===== src/rtl/cpu_traffic_agent.sv =====
// Per-CPU traffic source and in-order response checker.
// Issues sequence-tagged 64-bit requests on the cpu->noc push channel and
// checks that the noc->cpu pull channel echoes them back in order.
module cpu_traffic_agent #(
  parameter int NUM_TRANSACTIONS = 16,
  parameter int MAX_OUTSTANDING  = 4,
  parameter int IDLE_GAP         = 0
) (
  input  logic        clk,
  input  logic        rst_n,
  input  logic        start,
  input  logic [31:0] cpu_index,
  input  logic        data_cpu_to_noc_rdy,
  output logic        data_cpu_to_noc_vld,
  output logic [63:0] data_cpu_to_noc,
  output logic        data_noc_to_cpu_rdy,
  input  logic        data_noc_to_cpu_vld,
  input  logic [63:0] data_noc_to_cpu,
  output logic        transactions_done,
  output logic        error,
  output logic [15:0] rx_count
);

  localparam int OUT_W = $clog2(MAX_OUTSTANDING + 1);
  localparam int GAP_W = (IDLE_GAP > 0) ? $clog2(IDLE_GAP + 1) : 1;
  localparam logic [15:0]      NUM_TX   = 16'(NUM_TRANSACTIONS);
  localparam logic [OUT_W-1:0] MAX_OUT  = OUT_W'(MAX_OUTSTANDING);
  localparam logic [GAP_W-1:0] GAP_LOAD = GAP_W'(IDLE_GAP);

  typedef enum logic [1:0] {
    IDLE = 2'd0,
    RUN  = 2'd1,
    DONE = 2'd2
  } state_t;

  state_t           state, state_n;
  logic [15:0]      tx_seq, tx_seq_n;
  logic [15:0]      rx_count_n;
  logic [OUT_W-1:0] outstanding, outstanding_n;
  logic [GAP_W-1:0] gap, gap_n;
  logic             error_n;
  logic             push_fire, pull_fire, pull_ok;
  logic             vld_n;
  logic [63:0]      expected_word;
  logic             unused_cpu_index_hi;

  // Request / expected-response word layout shared by issue and check paths.
  function automatic logic [63:0] make_word(input logic [15:0] idx, input logic [15:0] seq);
    return {idx, seq, seq ^ 16'hFFFF, 16'hCAFE};
  endfunction

  assign push_fire     = data_cpu_to_noc_vld & data_cpu_to_noc_rdy;
  assign pull_fire     = data_noc_to_cpu_vld & data_noc_to_cpu_rdy;
  assign pull_ok       = pull_fire && (outstanding != '0);
  // rx_count doubles as the receive sequence number for the in-order check.
  assign expected_word = make_word(cpu_index[15:0], rx_count);
  assign unused_cpu_index_hi = ^cpu_index[31:16];

  // Next-state values for the FSM and its counters; outputs are registered from these.
  always_comb begin
    state_n       = state;
    tx_seq_n      = tx_seq;
    rx_count_n    = rx_count;
    outstanding_n = outstanding;
    gap_n         = gap;
    error_n       = error;
    case (state)
      IDLE: begin
        if (start) state_n = RUN;
      end
      RUN: begin
        if (push_fire) begin
          tx_seq_n = tx_seq + 16'd1;
          gap_n    = GAP_LOAD;
        end else if (gap != '0) begin
          gap_n = gap - GAP_W'(1);
        end
        if (pull_ok) begin
          rx_count_n = rx_count + 16'd1;
          if (data_noc_to_cpu != expected_word) error_n = 1'b1;
        end else if (pull_fire) begin
          error_n = 1'b1;
        end
        case ({push_fire, pull_ok})
          2'b10:   outstanding_n = outstanding + OUT_W'(1);
          2'b01:   outstanding_n = outstanding - OUT_W'(1);
          default: outstanding_n = outstanding;
        endcase
        if (tx_seq == NUM_TX && rx_count == NUM_TX) state_n = DONE;
      end
      DONE: begin
        state_n = DONE;
      end
      default: state_n = IDLE;
    endcase
  end

  // Push valid is derived from next-cycle state so it is a clean register
  // that only drops after an accept, keeping vld/data stable under backpressure.
  assign vld_n = (state_n == RUN) && (tx_seq_n < NUM_TX) &&
                 (outstanding_n < MAX_OUT) && (gap_n == '0);

  // Single state register for the FSM, counters and all registered outputs.
  always_ff @(posedge clk or negedge rst_n) begin
    if (!rst_n) begin
      state               <= IDLE;
      tx_seq              <= '0;
      rx_count            <= '0;
      outstanding         <= '0;
      gap                 <= '0;
      error               <= 1'b0;
      data_cpu_to_noc_vld <= 1'b0;
      data_cpu_to_noc     <= '0;
      data_noc_to_cpu_rdy <= 1'b0;
      transactions_done   <= 1'b0;
    end else begin
      state               <= state_n;
      tx_seq              <= tx_seq_n;
      rx_count            <= rx_count_n;
      outstanding         <= outstanding_n;
      gap                 <= gap_n;
      error               <= error_n;
      data_cpu_to_noc_vld <= vld_n;
      data_cpu_to_noc     <= vld_n ? make_word(cpu_index[15:0], tx_seq_n) : 64'd0;
      data_noc_to_cpu_rdy <= (state_n == RUN);
      transactions_done   <= (state_n == DONE);
    end
  end

endmodule


===== config.mk =====
export PLATFORM = asap7
export DESIGN_NAME = cpu_traffic_agent
export DESIGN_NICKNAME = d
export VERILOG_FILES = /design/src/rtl/cpu_traffic_agent.sv
export SDC_FILE = /design/constraint.sdc
export NUM_CORES = 1
export LEC_CHECK = 0
export ABC_AREA = 1
export BUFFER_PORTS_ARGS = -buffer_cell BUFx4_ASAP7_75t_R
export CAP_MARGIN = 20
export CORE_MARGIN = 1.2
export CORE_UTILIZATION = 49
export CORNER = TC
export CTS_CLUSTER_SIZE = 14
export DETAILED_ROUTE_END_ITERATION = 10
export PLACE_DENSITY = 0.85
export SETUP_SLACK_MARGIN = 10.0
export SLEW_MARGIN = 10
export SYNTH_ARGS = -nofsm -noshare
export SYNTH_HDL_FRONTEND = slang
export SYNTH_SLANG_ARGS = --single-unit

===== constraint.sdc =====
# times in ps, capacitances in fF
create_clock -name clk -period 1260 [get_ports clk]
set_input_delay 252 -clock clk [delete_from_list [all_inputs] [get_ports clk]]
set_output_delay 252 -clock clk [all_outputs]
set_load 5 [all_outputs]

==> flow_metrics.env, run 1 <==
export IMPL_slew_violations=0
export IMPL_num_rows=43
export IMPL_start_kind="primary input"
export IMPL_hold_violations=0
export IMPL_grt_first_pass_wirelength_um=2238
export IMPL_worstMarginPinSlew_ps=253.2
export IMPL_numPortBuffers=151
export IMPL_num_io_pins=185
export IMPL_hp_class="reg -> reg"
export IMPL_vias=4515
export IMPL_fmax_mhz=1559
export IMPL_cts_htree_levels=3
export IMPL_worstHoldStart="error$_DFFE_PN0P_"
export IMPL_status="finished clean"
export IMPL_grt_pass1_vias=4628
export IMPL_skew_ps=3.850
export IMPL_drt_pass1_iter_count=4
export IMPL_grt_ovfl_total=0
export IMPL_gp_congestion=0.5929
export IMPL_routed_wl_um=1431
export IMPL_die_h_um=14.18
export IMPL_start_util_pct=49.94
export IMPL_tritoncts="built"
export IMPL_m4_length_um=162
export IMPL_rsz0062_at_grt="false"
export IMPL_clk_pin_slew_ps=19
export IMPL_rr_worst_depth=15
export IMPL_synth_cell_area_um2=67.94
export IMPL_syn_area_per_cell_um2=0.1404
export IMPL_r2r_start="state[0]$_DFF_PN0_"
export IMPL_postLayoutSetupSlackWorst_ps=618.5
export IMPL_holdPathEnd="error$_DFFE_PN0P_"
export IMPL_die_area_um2=200.9
export IMPL_ys_flop_type="DFFASRHQNx1"
export IMPL_reg2reg_slack_ps=725
export IMPL_post_place_ws_ps=557.6
export IMPL_core_um2=136.0
export IMPL_synthCells=484
export IMPL_crit_arrival_ps=689
export IMPL_end_kind="flop"
export IMPL_finalNetCount=762
export IMPL_fin_setup_tns_ps=0
export IMPL_grt_start_max_net_pins=65
export IMPL_critPathRequiredTime_ps=1307
export IMPL_drive_above_1_share_pct=39.12
export IMPL_ys_seq_elements=64
export IMPL_min_path_cells=1
export IMPL_track_usage_pct=8.874
export IMPL_diodes=0
export IMPL_slew_headroom_pct=20.88
export IMPL_critical_path_class="in -> reg"
export IMPL_cp_max_fo=25
export IMPL_cts_made_buffers=9
export IMPL_route_detailed_drc=0
export IMPL_hold_buffers=0
export IMPL_setup_violations=0
export IMPL_min_period_over_period_pct=50.91
export IMPL_synthArstFlopShare_pct=100.0
export IMPL_ir_worst_vdd_uv=567.1
export IMPL_clkLatencyLatePin_ps=61
export IMPL_cts_resized=0
export IMPL_die_width_um=14.18
export IMPL_antenna_left=0
export IMPL_seq_area_frac_synth_pct=35.71
export IMPL_netlist_cell_type_count=34
export IMPL_fillers=643
export IMPL_drtIter0Drc=96
export IMPL_cts_setup_buffers=0
export IMPL_cts_sinks=64
export IMPL_wl_per_cell_um=1.913
export IMPL_power_density_nw_per_um2=1128
export IMPL_cts_root_buf="BUFx4"
export IMPL_clock_path_buffers=2
export IMPL_period_minus_slack_ps=641.5
export IMPL_wl_m2_um=448
export IMPL_ys_warn_count=1
export IMPL_drv_cap=0
export IMPL_dp_hpwl_um=1246
export IMPL_dr_wl_m3_um=689
export IMPL_power_leakage_nw=70.17
export IMPL_area_growth_pct=25.64
export IMPL_timing_rr_end="data_cpu_to_noc[50]$_DFF_PN0_"
export IMPL_viasPerCell=6.036
[placed cells by master (no fill, tap or decap), drive strengths merged]
cell type / netlist / final
DFFASRHQN: 64 / 64
OA21: 5 / 5
NAND3: 15 / 15
AND4: 22 / 22
OA22: 1 / 1
OR4: 4 / 4
AND5: 1 / 1
AOI22: 2 / 2
NAND2: 30 / 30
AOI21: 2 / 2
BUF: 65 / 164
TIEHI: 1 / 64
INV: 108 / 108
AO21: 2 / 2
XNOR2: 22 / 22
OAI22: 5 / 5
NOR2: 31 / 31
AO22: 8 / 8
FA: 1 / 1
OR3: 1 / 1
XOR2: 33 / 33
AND3: 12 / 12
NOR3: 30 / 30
OAI21: 13 / 13
AND2: 5 / 5
TIELO: 1 / 17
[state kept, by name (all words and copies together), names as in the netlist]
| signal | cells |
|---|---|
| data_cpu_to_noc | 25 |
| rx_count | 16 |
| tx_seq | 16 |
| outstanding | 3 |
| state | 2 |
| error | 1 |
| gap | 1 |
[worst max path at each step]
| stage | start | endpoint |
|---|---|---|
| 2_1_floorplan | data_noc_to_cpu_vld | data_cpu_to_noc[62]$_DFF_PN0_ |
| 3_3_place_gp | data_noc_to_cpu_vld | data_cpu_to_noc[51]$_DFF_PN0_ |
| 3_5_place_dp | data_noc_to_cpu_vld | data_cpu_to_noc[50]$_DFF_PN0_ |
| 4_1_cts | data_noc_to_cpu_vld | data_cpu_to_noc[50]$_DFF_PN0_ |
| 5_1_grt | data_noc_to_cpu_vld | data_cpu_to_noc[50]$_DFF_PN0_ |
| 6_report | data_noc_to_cpu_vld | data_cpu_to_noc[50]$_DFF_PN0_ |
[worst max-delay path, cell delays in order]
cell and delay [ps]:
BUFx4 23, NAND2x2 16, INVx1 17, NAND2x1 25, NOR2x1 21, FAx1 48
OAI21x1 28, INVx1 17, OAI21x1 14, NAND2x2 17, NOR2x1 14, NAND2x1 17
NOR2x1 18, NAND2x2 109, NOR3x1 40
[layout make-up]
class                   instances  area [um^2]  share of cell area, %
repair buffers                151        15.41                  18.05
flip-flops and latches         64        24.26                  28.42
multi-input cells             245        33.27                  38.98
clock buffers                  13        1.545                  1.810
tie cells                      81        3.543                  4.150
well taps                      86        2.508                  2.938
inverters                     108        4.826                  5.653
[layer usage]
| layer | vias to the layer above | global-route usage (%) | share of wire, % |
|---|---|---|---|
| M1 | 1698 | - | - |
| M2 | 2362 | 17.27 | 31 |
| M4 | 123 | 3.390 | 11 |
| M6 | 0 | 0 | 0 |
| M5 | 0 | 4.658 | 9.2 |
| M3 | 332 | 18.23 | 48 |
| M7 | - | 0 | 0 |
[metrics by stage]
stage | hold WS (ps) | instances | power (mW) | utilization (%) | cell area, um^2
floorplan | 53.56 | 563 | 0.04722 | - | 71.40
finish | 56.17 | 748 | 0.09632 | 62.75 | 85.37
global route | 58.35 | 748 | 0.09915 | 62.75 | 85.37
detailed placement | 57.50 | 735 | 0.05590 | 61.61 | 83.82
global placement | 55.71 | 735 | 0.05573 | 61.61 | 83.82
CTS | 56.97 | 748 | 0.09647 | 62.75 | 85.37
[cell families after synthesis]
logic type	synth area share [%]
buffers and inverters	15.19
AND/OR/NAND/NOR	28.84
flip-flops	35.71
XOR/XNOR	12.98
AO/OA/AOI/OAI	6.845
other	0.1288
adder cells (fa/ha/maj)	0.3004
[cell usage after synthesis, drive strengths merged (4+ instances only)]
master     number  area (um^2)
AND4           22        2.245
DFFASRHQN      64        24.26
NAND2          30        2.916
OAI22           5       0.7290
AO22            8        1.050
AND2            5       0.4374
XNOR2          22        3.528
OAI21          13        1.516
OA21            5       0.5103
XOR2           33        5.293
INV           108        4.826
BUF            65        5.497
NOR2           31        2.887
AND3           12        1.050
OR4             4       0.4082
NOR3           30        6.517
NAND3          15        2.931
[where the power goes]
part	switching, mW	internal, mW
combinational	0.00864	0.00969
sequential	0.00000000000000000984	0.0366
clock	0.0192	0.0221
(Power assumes the default switching activity.)
==> run 2, diff against run 1 <==
==> constraint.sdc (replaced) <==
# times in ps, capacitances in fF
create_clock -name clk -period 670 [get_ports clk]
set_input_delay 134 -clock clk [delete_from_list [all_inputs] [get_ports clk]]
set_output_delay 134 -clock clk [all_outputs]
set_load 5 [all_outputs]
==> run 2 against run 1 <==
Non-clock buffer count increased by 3. Final area increased by 0.34%. Sequential share of layout area decreased by 0.097 points. First-iteration DRC count decreased by 27%. Critical path type is now reg -> reg. Worst setup slack got worse by 430 ps. Die area unchanged.
==> flow_metrics.env, run 2 (synthesis gave the netlist of run 1 again) <==
export IMPL_status="finished clean"
export IMPL_crit_arrival_ps=535
export IMPL_route_detailed_drc=0
export IMPL_slew_violations=0
export IMPL_hold_violations=0
export IMPL_die_h_um=14.18
export IMPL_period_minus_slack_ps=482.6
export IMPL_finalNetCount=765
export IMPL_cts_made_buffers=9
export IMPL_tritoncts="built"
export IMPL_critical_path_class="reg -> reg"
export IMPL_grt_ovfl_total=0
export IMPL_power_leakage_nw=70.90
export IMPL_ff_latch_area_um2=24.26
export IMPL_drv_cap=0
export IMPL_area_growth_pct=26.07
export IMPL_power_density_nw_per_um2=2096
export IMPL_cts_htree_levels=3
export IMPL_fin_setup_tns_ps=0
export IMPL_worstMarginPinSlew_ps=188.7
export IMPL_dp_hpwl_um=1241
export IMPL_fin_util_pct=62.96
export IMPL_largest_reg_flops=25
export IMPL_power_switching_share_pct=29.46
export IMPL_final_common_cell="BUFx4"
export IMPL_fillers=628
export IMPL_die_area_um2=200.9
export IMPL_start_kind="flop"
export IMPL_cts_resized=0
export IMPL_diodes=0
export IMPL_antenna_left=0
export IMPL_clk_pin_slew_ps=20
export IMPL_grt_pass1_vias=4593
export IMPL_vias=4546
export IMPL_num_rows=43
export IMPL_p_comb_share_pct=19.2
export IMPL_m4_length_um=182
export IMPL_hold_buffers=0
export IMPL_clock_path_buffers=2
export IMPL_rsz0062_at_grt="false"
export IMPL_drtIter0Drc=70
export IMPL_p_int_mw=0.1265
export IMPL_layout_common_cells="BUFx4, INVx1, DFFASRHQNx1, TIEHIx1, XOR2x2"
export IMPL_clkLatencyLatePin_ps=62
export IMPL_num_io_pins=185
export IMPL_fmax_mhz=2072
export IMPL_drt_pass1_iter_count=4
export IMPL_slew_headroom_pct=41.03
export IMPL_drive_above_1_share_pct=39.49
export IMPL_skew_ps=3.875
export IMPL_clkPwrFrac_pct=42.4
export IMPL_viasPerCell=6.045
export IMPL_core_um2=136.0
export IMPL_biggestRegsByFlops="data_cpu_to_noc: 25 flops, rx_count: 16 flops, tx_seq: 16 flops"
export IMPL_end_kind="flop"
export IMPL_numPortBuffers=151
export IMPL_critPathRequiredTime_ps=722
export IMPL_die_width_um=14.18
export IMPL_track_usage_pct=8.814
export IMPL_netSwitchingPower_mw=0.05288
export IMPL_routed_wl_um=1438
export IMPL_grt_start_max_net_pins=65
export IMPL_wl_per_cell_um=1.912
export IMPL_cts_root_buf="BUFx4"
export IMPL_wl_m2_um=429
export IMPL_ir_worst_vdd_uv=1117
export IMPL_multi_input_area_um2=33.27
export IMPL_cts_sinks=64
export IMPL_hp_class="reg -> reg"
export IMPL_grt_first_pass_wirelength_um=2211
export IMPL_start_util_pct=49.94
export IMPL_cp_max_fo=9
export IMPL_gp_congestion=0.5774
export IMPL_setup_violations=0
export IMPL_pwr_share_seq_pct=38.3
export IMPL_dr_wl_m3_um=680
export IMPL_cts_setup_buffers=0
export IMPL_top_register="data_cpu_to_noc"
export IMPL_min_period_over_period_pct=72.03
-- run 2: cell types whose count changed in the layout (fill, tap and decap cells not counted), sizes merged --
cell	before	now
BUF	164	168
-- run 2: layout make-up --
| class | count | area share [%] |
|---|---|---|
| clock buffer | 14 | 1.770 |
| tie | 81 | 4.136 |
| timing repair buffer | 154 | 18.37 |
| multi-input combinational | 245 | 38.84 |
| sequential | 64 | 28.32 |
| tap | 86 | 2.928 |
| inverter | 108 | 5.634 |
-- run 2: final timing paths --
kind | cells after the start | end | from | slack, ps
setup / recovery | 16 | data_cpu_to_noc[18]$_DFF_PN0_ | state[0]$_DFF_PN0_ | 187
hold / removal | 1 | error$_DFFE_PN0P_ | error$_DFFE_PN0P_ | 56
setup reg to reg | 16 | data_cpu_to_noc[18]$_DFF_PN0_ | state[0]$_DFF_PN0_ | 187
hold reg to reg | 1 | error$_DFFE_PN0P_ | error$_DFFE_PN0P_ | 56
max in group asynchronous | 1 | data_cpu_to_noc[60]$_DFF_PN0_ | rst_n | 526
min in group asynchronous | 1 | rx_count[14]$_DFFE_PN0P_ | rst_n | 84
-- run 2: per-layer routing --
layer / vias up / share of wire, % / track usage (%)
M1: 1703 / - / -
M4: 125 / 13 / 3.531
M5: 0 / 10 / 5.036
M6: 0 / 0 / 0
M3: 348 / 47 / 17.58
M7: - / 0 / 0
M2: 2370 / 30 / 17.27
-- run 2: critical path, cell delays in order (launching register included) --
cell	delay [ps]
DFFASRHQNx1	83
INVx3	23
NAND2x2	20
INVx1	17
NAND2x1	25
NOR2x1	22
FAx1	48
OAI21x1	28
INVx1	17
OAI21x1	14
NAND2x2	17
NOR2x1	14
NAND2x1	18
NOR2x1	18
NAND2x2	40
BUFx3	48
NOR3x1	18
-- run 2: power by group through the flow --
stage / Clock, mW / Sequential [mW] / Combinational, mW
2_1_floorplan: 0 / 0.0708 / 0.0179
3_3_place_gp: 0 / 0.0708 / 0.0339
3_5_place_dp: 0 / 0.0708 / 0.0342
4_1_cts: 0.0764 / 0.0688 / 0.0343
5_1_grt: 0.0801 / 0.0687 / 0.0360
6_report: 0.0762 / 0.0688 / 0.0346
-- run 2: per-stage QoR --
| stage | setup slack (ps) | std cells | hold slack [ps] | cell area, um^2 | total power, mW |
|---|---|---|---|---|---|
| after floorplan | 215.0 | 563 | 53.56 | 71.40 | 0.08875 |
| after global placement | 141.7 | 738 | 55.70 | 84.14 | 0.1047 |
| after detailed placement | 134.4 | 738 | 56.57 | 84.14 | 0.1051 |
| after CTS | 185.3 | 752 | 56.07 | 85.66 | 0.1795 |
| after global routing | 162.0 | 752 | 57.41 | 85.66 | 0.1848 |
| final | 187.4 | 752 | 55.95 | 85.66 | 0.1795 |
==> run 3, diff against run 2 <==
==> constraint.sdc (replaced) <==
# times in ps, capacitances in fF
create_clock -name clk -period 470 [get_ports clk]
set_input_delay 94 -clock clk [delete_from_list [all_inputs] [get_ports clk]]
set_output_delay 94 -clock clk [all_outputs]
set_load 5 [all_outputs]
==> run 3 against run 2 <==
Critical path depth unchanged. Die area unchanged. Via count up 1.7%. Highest routed layer unchanged.
==> flow_metrics.env, run 3 (synthesis gave the netlist of run 1 again) <==
export IMPL_status="finished clean"
export IMPL_viasPerCell=6.108
export IMPL_cts_sinks=64
export IMPL_crit_family="simple AND/OR/NAND/NOR gates"
export IMPL_largest_reg_flops=25
export IMPL_cts_made_buffers=9
export IMPL_layout_cells_non_filler=757
export IMPL_gp_congestion=0.5744
export IMPL_place_inst=738
export IMPL_min_period_over_period_pct=93.88
export IMPL_cts_root_buf="BUFx4"
export IMPL_fillers=657
export IMPL_finalPower_mw=0.2643
export IMPL_finalNetCount=769
export IMPL_cpMaxStageDelayCell="DFFASRHQNx1"
export IMPL_tritoncts="built"
export IMPL_dr_wl_m3_um=680
export IMPL_ir_worst_vdd_uv=1953
export IMPL_grt_ovfl_total=0
export IMPL_skew_ps=4.571
export IMPL_critical_path_class="reg -> reg"
export IMPL_grt_pass1_vias=4586
export IMPL_num_rows=43
export IMPL_grt_start_max_net_pins=65
export IMPL_worstMarginPinSlew_ps=214.5
export IMPL_layout_common_cells="BUFx4, INVx1, DFFASRHQNx1, TIEHIx1, XOR2x2"
export IMPL_clock_path_buffers=2
export IMPL_cp_max_fo=25
export IMPL_numPortBuffers=151
export IMPL_cp_cell_sequence="INVx3, NAND2x2, INVx1, NAND2x1, NOR2x1, FAx1, OAI21x1, INVx1, OAI21x1, NAND2x2, NOR2x1, NAND2x1, NOR2x1, NAND2x2, BUFx10, NOR3x1"
export IMPL_area_growth_pct=27.10
export IMPL_track_usage_pct=8.780
export IMPL_cts_htree_levels=3
export IMPL_clk_pin_slew_ps=21
export IMPL_power_leakage_nw=72.60
export IMPL_drive_above_1_share_pct=39.94
export IMPL_core_um2=136.0
export IMPL_fin_setup_tns_ps=0
export IMPL_biggestRegsByFlops="data_cpu_to_noc: 25 flops, rx_count: 16 flops, tx_seq: 16 flops"
export IMPL_slew_headroom_pct=32.97
export IMPL_m4_length_um=167
export IMPL_final_common_cell="BUFx4"
export IMPL_top_register="data_cpu_to_noc"
export IMPL_drv_cap=0
export IMPL_start_kind="flop"
export IMPL_cts_resized=0
export IMPL_diodes=0
export IMPL_wl_per_cell_um=1.921
export IMPL_die_h_um=14.18
export IMPL_max_stage_delay_ps=73
export IMPL_drtIter0Drc=100
export IMPL_power_density_nw_per_um2=3061
export IMPL_crit_arrival_ps=494
export IMPL_path_buf_inv=4
export IMPL_critPathRequiredTime_ps=523
export IMPL_fmax_mhz=2266
export IMPL_wl_m2_um=461
export IMPL_period_minus_slack_ps=441.3
export IMPL_die_area_um2=200.9
export IMPL_route_detailed_drc=0
export IMPL_multi_input_area_um2=33.27
export IMPL_hold_violations=0
export IMPL_grt_first_pass_wirelength_um=2199
export IMPL_end_kind="flop"
export IMPL_hp_class="in -> async"
export IMPL_dp_hpwl_um=1237
export IMPL_num_io_pins=185
export IMPL_hold_buffers=0
export IMPL_die_width_um=14.18
export IMPL_slew_violations=0
export IMPL_vias=4624
export IMPL_routed_wl_um=1454
export IMPL_whs_ps=42.19
export IMPL_ff_latch_area_um2=24.26
export IMPL_clkLatencyLatePin_ps=62
export IMPL_drt_pass1_iter_count=4
export IMPL_setup_violations=0
export IMPL_start_util_pct=49.94
export IMPL_fin_util_pct=63.48
export IMPL_antenna_left=0
export IMPL_rsz0062_at_grt="false"
run 3: power breakdown:
group | total, mW | switching (mW) | internal (mW) | leakage, nW
sequential | 0.0979 | 0.0000000000000000160 | 0.0979 | 9.97
combinational | 0.0493 | 0.0232 | 0.0260 | 60.5
clock | 0.117 | 0.0561 | 0.0610 | 2.08
run 3: path summary, 6_finish.rpt:
path                                    start                            end  slack (ps)  cells after the start
max                        state[0]$_DFF_PN0_  data_cpu_to_noc[50]$_DFF_PN0_          29                     16
min                                     rst_n       rx_count[14]$_DFFE_PN0P_          42                      1
max reg2reg                state[0]$_DFF_PN0_  data_cpu_to_noc[50]$_DFF_PN0_          29                     16
min reg2reg                 error$_DFFE_PN0P_              error$_DFFE_PN0P_          55                      1
max in group asynchronous               rst_n  data_cpu_to_noc[62]$_DFF_PN0_         356                      1
min in group clk            error$_DFFE_PN0P_              error$_DFFE_PN0P_          55                      1
run 3: through the flow:
stage,setup WS (ps),area [um^2]
final,28.74,86.36
after global routing,10.14,86.36
after CTS,12.36,86.01
after detailed placement,4.418,84.32
after global placement,15.19,84.32
after floorplan,34.88,71.40
run 3: cell type report:
| class | instances | share of cell area [%] |
|---|---|---|
| multi-input cells | 245 | 38.53 |
| flip-flops and latches | 64 | 28.09 |
| clock buffers | 13 | 1.790 |
| inverters | 108 | 5.588 |
| tie cells | 81 | 4.103 |
| well taps | 86 | 2.904 |
| repair buffers | 158 | 18.82 |
| clock inverters | 2 | 0.1688 |
run 3: repair_timing:
| item | in CTS | in global routing |
|---|---|---|
| hold endpoints to repair | 0 | 0 |
| endpoints found under the setup margin | 0 | 25 |
| setup buffers | 0 | 4 |
run 3: per-layer routing:
| layer | up-vias | share of wire, % | global-route usage (%) |
|---|---|---|---|
| M5 | 0 | 10 | 5.120 |
| M4 | 121 | 11 | 3.170 |
| M3 | 367 | 47 | 17.29 |
| M7 | - | 0 | 0 |
| M2 | 2421 | 32 | 17.70 |
| M1 | 1715 | - | - |
| M6 | 0 | 0 | 0 |
